**config.mk**
```make
export PLATFORM = asap7
export DESIGN_NAME = mac_frame_sequencer
export DESIGN_NICKNAME = d
export VERILOG_FILES = /design/src/rtl/mac_frame_sequencer.sv
export SDC_FILE = /design/constraint.sdc
export NUM_CORES = 1
export LEC_CHECK = 0
export BUFFER_PORTS_ARGS = -buffer_cell BUFx2_ASAP7_75t_R
export CORE_MARGIN = 1
export CORE_UTILIZATION = 30
export CORNER = WC
export DETAILED_ROUTE_END_ITERATION = 6
export GPL_TIMING_DRIVEN = 0
export PLACE_DENSITY = 0.49
export SLEW_MARGIN = 25
export SYNTH_ARGS = -nofsm -noshare
export SYNTH_HDL_FRONTEND = slang
export SYNTH_SLANG_ARGS = --single-unit
```
**constraint.sdc**
```tcl
# times in ps, capacitances in fF
create_clock -name clk -period 580 [get_ports clk]
set_input_delay 87 -clock clk [delete_from_list [all_inputs] [get_ports clk]]
set_output_delay 87 -clock clk [all_outputs]
set_load 1 [all_outputs]
```
**src/rtl/mac_frame_sequencer.sv**
```systemverilog
// Purpose: buffers operand pairs and feeds one ACC_CYCLES-long frame per start into a MAC, then captures its result.
// Latency: result_valid rises 1 + 1 + ACC_CYCLES + MAC_LAT + 1 cycles after start when the FIFO is prefilled.
// Backpressure: in_ready drops while the FIFO is full; an empty FIFO stalls the stream with no timeout.
module mac_frame_sequencer #(
  parameter int BITWIDTH_A   = 8,
  parameter int BITWIDTH_B   = 8,
  parameter int ACC_CYCLES   = 400,
  parameter int BITWIDTH_ACC = 25,
  parameter int FIFO_DEPTH   = 4,
  parameter int MAC_LAT      = 2
) (
  input  logic                    clk,
  input  logic                    reset,
  input  logic                    start,
  input  logic                    in_valid,
  input  logic [BITWIDTH_A-1:0]   in_a,
  input  logic [BITWIDTH_B-1:0]   in_b,
  output logic                    in_ready,
  output logic                    mac_clear,
  output logic                    mac_new_data,
  output logic [BITWIDTH_A-1:0]   mac_operand_a,
  output logic [BITWIDTH_B-1:0]   mac_operand_b,
  input  logic [BITWIDTH_ACC-1:0] mac_acc_result,
  output logic [BITWIDTH_ACC-1:0] result,
  output logic                    result_valid,
  output logic                    busy
);

  localparam int PW = $clog2(FIFO_DEPTH);
  localparam int OW = PW + 1;
  localparam int CW = $clog2(ACC_CYCLES + 1);
  localparam int WW = $clog2(MAC_LAT + 1);
  localparam int DW = BITWIDTH_A + BITWIDTH_B;
  localparam logic [CW-1:0] LAST_CNT = CW'(ACC_CYCLES - 1);
  localparam logic [WW-1:0] LAST_WAIT = WW'(MAC_LAT);
  localparam logic [OW-1:0] FULL_OCC = OW'(FIFO_DEPTH);

  typedef enum logic [2:0] {IDLE, CLEAR, STREAM, DRAIN, DONE} state_t;

  state_t        state, state_nxt;
  logic [DW-1:0] mem [FIFO_DEPTH];
  logic [PW-1:0] wr_ptr, rd_ptr;
  logic [OW-1:0] occ;
  logic [CW-1:0] count;
  logic [WW-1:0] wait_cnt;
  logic          full, empty, push, pop, capture;

  assign full     = (occ == FULL_OCC);
  assign empty    = (occ == '0);
  // Held low while in reset so every output reads 0 during reset.
  assign in_ready = reset && !full;
  assign push     = in_valid && in_ready;
  assign pop      = (state == STREAM) && !empty;
  // The MAC result is stable on the last DRAIN cycle, so it is sampled there
  // and appears on result together with the result_valid pulse in DONE.
  assign capture  = (state == DRAIN) && (wait_cnt == LAST_WAIT);
  assign mac_clear = (state == CLEAR);
  assign busy      = (state != IDLE);

  // FIFO storage; contents need no reset because occupancy gates every read.
  always_ff @(posedge clk) begin
    if (push) mem[wr_ptr] <= {in_a, in_b};
  end

  // FIFO pointers and occupancy; a pop only sees words written in earlier cycles.
  always_ff @(posedge clk or negedge reset) begin
    if (!reset) begin
      wr_ptr <= '0;
      rd_ptr <= '0;
      occ    <= '0;
    end else begin
      if (push) wr_ptr <= wr_ptr + PW'(1);
      if (pop)  rd_ptr <= rd_ptr + PW'(1);
      case ({push, pop})
        2'b10:   occ <= occ + OW'(1);
        2'b01:   occ <= occ - OW'(1);
        default: occ <= occ;
      endcase
    end
  end

  // Operand register: popped pair lands here with a one-cycle strobe, otherwise held.
  always_ff @(posedge clk or negedge reset) begin
    if (!reset) begin
      mac_operand_a <= '0;
      mac_operand_b <= '0;
      mac_new_data  <= 1'b0;
    end else begin
      mac_new_data <= pop;
      if (pop) {mac_operand_a, mac_operand_b} <= mem[rd_ptr];
    end
  end

  // Pair counter for the frame and the post-stream MAC settle counter.
  always_ff @(posedge clk or negedge reset) begin
    if (!reset) begin
      count    <= '0;
      wait_cnt <= '0;
    end else begin
      if (state == CLEAR)  count <= '0;
      else if (pop)        count <= count + CW'(1);
      if (state == DRAIN)  wait_cnt <= wait_cnt + WW'(1);
      else                 wait_cnt <= '0;
    end
  end

  // Result capture register and its one-cycle valid pulse.
  always_ff @(posedge clk or negedge reset) begin
    if (!reset) begin
      result       <= '0;
      result_valid <= 1'b0;
    end else begin
      result_valid <= capture;
      if (capture) result <= mac_acc_result;
    end
  end

  // FSM state register.
  always_ff @(posedge clk or negedge reset) begin
    if (!reset) state <= IDLE;
    else        state <= state_nxt;
  end

  // FSM next-state logic; start is only looked at in IDLE.
  always_comb begin
    state_nxt = state;
    case (state)
      IDLE:    if (start) state_nxt = CLEAR;
      CLEAR:   state_nxt = STREAM;
      STREAM:  if (pop && (count == LAST_CNT)) state_nxt = DRAIN;
      DRAIN:   if (wait_cnt == LAST_WAIT) state_nxt = DONE;
      DONE:    state_nxt = IDLE;
      default: state_nxt = IDLE;
    endcase
  end

endmodule

```
# Word-level counts from Yosys, hierarchy flattened
# Memories as Yosys holds them, arrays and structs flattened. A register that Yosys moved wholly into a read port is not among the register bits.
# Cells that the tools add are included.
[classes] add_sub_neg=6 n_mul=0 n_div=0 n_lt_le_gt_ge=0 eq_ne=11 n_shift=0 muxes=10 bitwise_logic=0 reduce_logical=14
[op_table] cell="$mux 9" count=2
[op_table] cell="$pmux 3 s4" count=1
[op_table] cell="$add 9x1->9 const B" count=1
[op_table] cell="$eq 9x9->1 const B" count=1
[op_table] cell="$mux 3" count=3
[op_table] cell="$add 2x1->2 const B" count=3
[op_table] cell="$eq 3x2->1 const B" count=2
[op_table] cell="$logic_not 3->1" count=2
[op_table] cell="$pmux 3 s2" count=1
[op_table] cell="$logic_and 1x1->1" count=5
[op_table] cell="$eq 2x2->1 const B" count=2
[op_table] cell="$ne 2x1->1 const B" count=2
[op_table] cell="$reduce_bool 2->1" count=2
[op_table] cell="$add 3x1->3 const B" count=1
[op_table] cell="$eq 3x1->1 const B" count=1
[op_table] cell="$eq 3x3->1 const B" count=1
[op_table] cell="$logic_not 1->1" count=3
[op_table] cell="$reduce_and 3->1" count=1
[op_table] cell="$reduce_bool 3->1" count=1
[op_table] cell="$sub 3x1->3 const B" count=1
[op_table] cell="$eq 2x1->1 const B" count=1
[op_table] cell="$mux 1" count=2
[op_table] cell="$mux 2" count=1
[op_table] cell="$ne 2x2->1 const B" count=1
[word_totals] regBits=48 latchBits=0 ramBits=64 mem_bits_ro=0 inputBits=45 output_inout_bits=46 wordCells=51 memories=1
[memory_table] name="mem" words=4 word_bits=16 read_ports=1 rd_ports_with_merged_regs=1 wr=1 line_no="41" rtl="logic [DW-1:0] mem [FIFO_DEPTH];"

# Depth between registers and ports, before layout
[logic_depth] ltp_word=6 mapped_depth=8 depth_no_buf=5

# Worst setup path after synthesis
# Ideal clock, no wire load.
[synth_timing] path_type="register -> register" start="register occ[0]" end="memory mem[2][0] (netlist name)" setup_ps=28.9 arrival_ps=363.6 t_required_ps=551.1 setup_slack_ps=187.5 path_stages_with_launch=7 path_buffers=2 synth_period_minus_slack_ps=392.5 path_cell_list="DFFASRHQNx1 > NAND2x1 > OA211x2 > BUFx3 > BUFx3 > AND3x1 > AO21x1"
[synth_between] elab_chain_cells=6
[synth_rtl] item="start, declared" line_no="43" rtl="logic [OW-1:0] occ;"
[synth_rtl] item="start signal, assigned" line_no="75" rtl="2'b10: occ <= occ + OW'(1);"
[synth_rtl] item="start signal, assigned" line_no="76" rtl="2'b01: occ <= occ - OW'(1);"
[synth_rtl] item="$eq 3x3->1" line_no="48" rtl="assign full = (occ == FULL_OCC);"
[synth_rtl] item="$logic_not 1->1" line_no="51" rtl="assign in_ready = reset && !full;"
[synth_rtl] item="$logic_and 1x1->1" line_no="51"
[synth_rtl] item="$logic_and 1x1->1" line_no="52" rtl="assign push = in_valid && in_ready;"
[synth_rtl] item="$mux 1" line_no="62" rtl="if (push) mem[wr_ptr] <= {in_a, in_b};"
[synth_rtl] item="$mux 1 (not written as such)" line_no="62"
[synth_rtl] item="end, declared" line_no="41"
# No other way between the ends.

# Worst setup path in the final report
[layout_timing] start="register state[1]" end="output port mac_clear"
[layout_between] elab_chain_cells=1
[layout_rtl] item="start, declared" line_no="40" rtl="state_t state, state_nxt;"
[layout_rtl] item="start signal, assigned" line_no="121" rtl="else state <= state_nxt;"
[layout_rtl] item="$eq 3x1->1" line_no="57" rtl="assign mac_clear = (state == CLEAR);"
[layout_rtl] item="end, declared" line_no="19" rtl="output logic mac_clear,"
# No other way between the ends.

==> results.md <==
- Pre-antenna DRT Iters: 3
- Site Rows: 62
- Cell Area, Synth: a little under 90 um2
- Relative slew slack: between 50% and 60%
- Layout area overhead: 25.1%
- Sequential cell area: ~43 um2
- Final setup viols: 0
- Worst-path cell chain: BUFx3, INVx1, OR3x1, INVx1, BUFx2
- Yosys top cell area share: between 20 and 30%
- Fmax: between 1500 and 2000 MHz
- Global route overflow: 0
- Post-synthesis async set-or-reset flop share: between 50% and 60%
- Wirelength per Cell: 1.94 um
- Synth unique cells: 36
- First-pass GRT wire length: between 2 and 3 mm
- CP Data Arrival Time: ~440 ps
- Number of remaining DRC errors: 0
- Cells after Synth: roughly 650
- Fin nets: 898
- Max cap viols: 0
- Clk sink count: about 130
- Min-Delay Path Class: in -> async
- Routed WL: about 1.9 mm
- Post-Layout Cell Count: 990
- Post-Place Cell Area: slightly above 100 um2
- CTS tree: built
- Vias per inst: 6.05
- Leakage: 1.20 uW
- GRT Total Usage: approximately 6.5%
- Antenna Nets Post-Route: 0
- Initial DRC count: around 140
- HPWL Detailed: roughly 1.5 mm
- RSZ-0062 raised after global routing: false
- Setup bufs post-CTS: 0
- Cell count after placement: roughly 930
- Slew Viols, Final: 0
- CTS Root Cell: BUFx4
- Die Wd: between 15 and 20 um
- Antenna Cells: 0
- Post-CTS Hold Fix Bufs: 27
- Register area share after synthesis: 49.2%
- IO Port Bufs: 90
- Clock latency on the worst-skew pair: approximately 120 ps
- Power density over cell area: about 11000 mW/mm2
- Top cells by count, synth: INVx1 (126), AO21x1 (92), AND3x1 (84)
- Die area: 363 um2
- Top FF cell, synth: DFFHQNx1
- Worst-path clk slew: 24 ps
- Crit-path slowest cell: OR3x1
- Final TNS setup: 0 ps
- Count leader, synth: INVx1
- Minimum clock period: ~530 ps
- Most frequent CP cell: INVx1
- Fin Clk Skew: approximately 8.3 ps
- Vias in the first global route: 5508
- Largest net degree at the start of global routing: 27
- Core Region: between 200 and 300 um2
- Area of the multi-input gates: between 30 and 40 um2
- Worst setup EP type: primary output
- Worst slew pin tran: between 100 and 150 ps
- Fill cells: between 1000 and 1500
- Period utilisation layout: roughly nine tenths
- Num ports: 91
- Worst Path Required: roughly 490 ps
- Critical Path Start Type: register
- Share of cells above drive strength 1: a little over a third
- Mean Syn Cell Area: between 0.1 and 0.15 um2
- Post-synth top area cell: DFFASRHQNx1
- Design area: around 110 um2
- CTS Buffer Depth: 2
- DR vias: between 5000 and 6000
- Yosys warning count: 1
- Synthesized flop and latch total: 128
- Worst-path maximum fanout: 10
- Area contributors post-synth: DFFASRHQNx1 (28%), DFFHQNx1 (21%), AO21x1 (9.2%), AND3x1 (8.4%), INVx1 (6.3%)
- Fin. Hold Viols: 0
- Max incr delay on CP: a little over 80 ps
- GPL Wtd Cong: 0.554
- Worst setup path class: reg -> out
- Starting Density: between 30% and 40%
- Max rail drop VDD: 2.84 mV
- H-tree depth: 4
- Chip Height: between 15 and 20 um
- TritonCTS buffer count: 17
- Status: complete, no violations
- Post-cts sizing count: 0
[power by group]
part / total [uW] / internal (uW) / switching [uW]
combinational: 523 / 282 / 240
sequential: 403 / 355 / 47.9
clock: 258 / 164 / 93.8
total: 1180 / 801 / 382
[stage by stage]
| step | power, uW | worst slack, ps | hold slack (ps) | util (%) |
|---|---|---|---|---|
| floorplan | 833 | 188 | 58.8 | - |
| global placement | 932 | -58.1 | 96.0 | 35.2 |
| detailed placement | 935 | 61.5 | 96.3 | 35.4 |
| CTS | 1190 | 45.4 | 13.7 | 38.3 |
| global route | 1230 | 28.4 | 8.29 | 38.3 |
| finish | 1180 | 50.7 | 14.6 | 38.3 |
[critical path: cells and delay by family, from the launching register on]
kind / cells / cell delay (ps)
flip-flops: 1 / 81
AND/OR/NAND/NOR: 1 / 81
buffers and inverters: 4 / 153
[cells in the final DEF, fill, tap and decap left out, types with 3 or more instances in the layout]
cell,count
AO221x2,14
BUFx6f,5
AND4x1,4
OR4x1,5
OA211x2,6
OR5x1,3
NAND2x1,36
AND2x2,32
BUFx12f,3
XNOR2x2,7
AND3x1,84
AND5x1,4
OR3x1,5
TIEHIx1,64
OA21x2,39
BUFx24,4
BUFx2,136
INVx6,6
DFFHQNx1,64
DFFASRHQNx1,64
BUFx10,17
INVx1,126
AO21x1,92
NAND2x2,4
BUFx3,17
[per-layer routing]
metal	track usage (%)	vias up	routed length, um
M3	12.7	200	908
M2	15.5	3285	862
M5	1.62	0	42
M7	0	-	0
M1	-	2460	-
M4	2.06	42	109
M6	0	0	0
[final cells by class]
class                           count  share of cell area, %
Tap cell                          124                   3.32
Sequential cell                   128                   39.4
Multi-Input combinational cell    352                   31.5
Timing Repair Buffer              119                   8.38
Inverter                          128                   5.24
Buffer                             43                   3.78
Clock inverter                      9                  0.869
Clock buffer                       23                   4.95
Tie cell                           64                   2.57
[sequential cells by signal, summed over array words and instances, names as in the netlist]
name,flops
occ,3
rd_ptr,2
result,25
mac_new_data,1
mac_operand_a,8
wait_cnt,2
mac_operand_b,8
wr_ptr,2
mem,64
count,9
result_valid,1
state,3
[cell families (layout without fill, tap and decap cells)]
kind of cell              count (synthesis)  after routing  synth area share [%]
and+or+nand+nor                         185            185                  19.4
buffers and inverters                   171            322                  11.3
AOI/OAI and AO/OA                       158            158                  18.4
DFF                                     128            128                  49.2
xor gates and xnor gates                  9              9                  1.67
other                                     1             64                0.0502
[worst paths after layout]
| path | depth (start not counted) | slack (ps) | end | from |
|---|---|---|---|---|
| setup / recovery | 5 | 51 | mac_clear | state[1]$_DFFE_PN0P_ |
| setup reg to reg | 6 | 145 | mem[2][2]$_DFFE_PP_ | occ[0]$_DFFE_PN0P_ |
| hold / removal | 3 | 15 | result[19]$_DFFE_PN0P_ | reset |
| hold reg to reg | 2 | 97 | mem[3][4]$_DFFE_PP_ | mem[3][4]$_DFFE_PP_ |
| max in group asynchronous | 4 | 489 | mac_operand_a[6]$_DFFE_PN0P_ | reset |
| min in group clk | 3 | 19 | mem[1][15]$_DFFE_PP_ | in_a[7] |
Note: power is estimated with default switching activity, not from simulation.
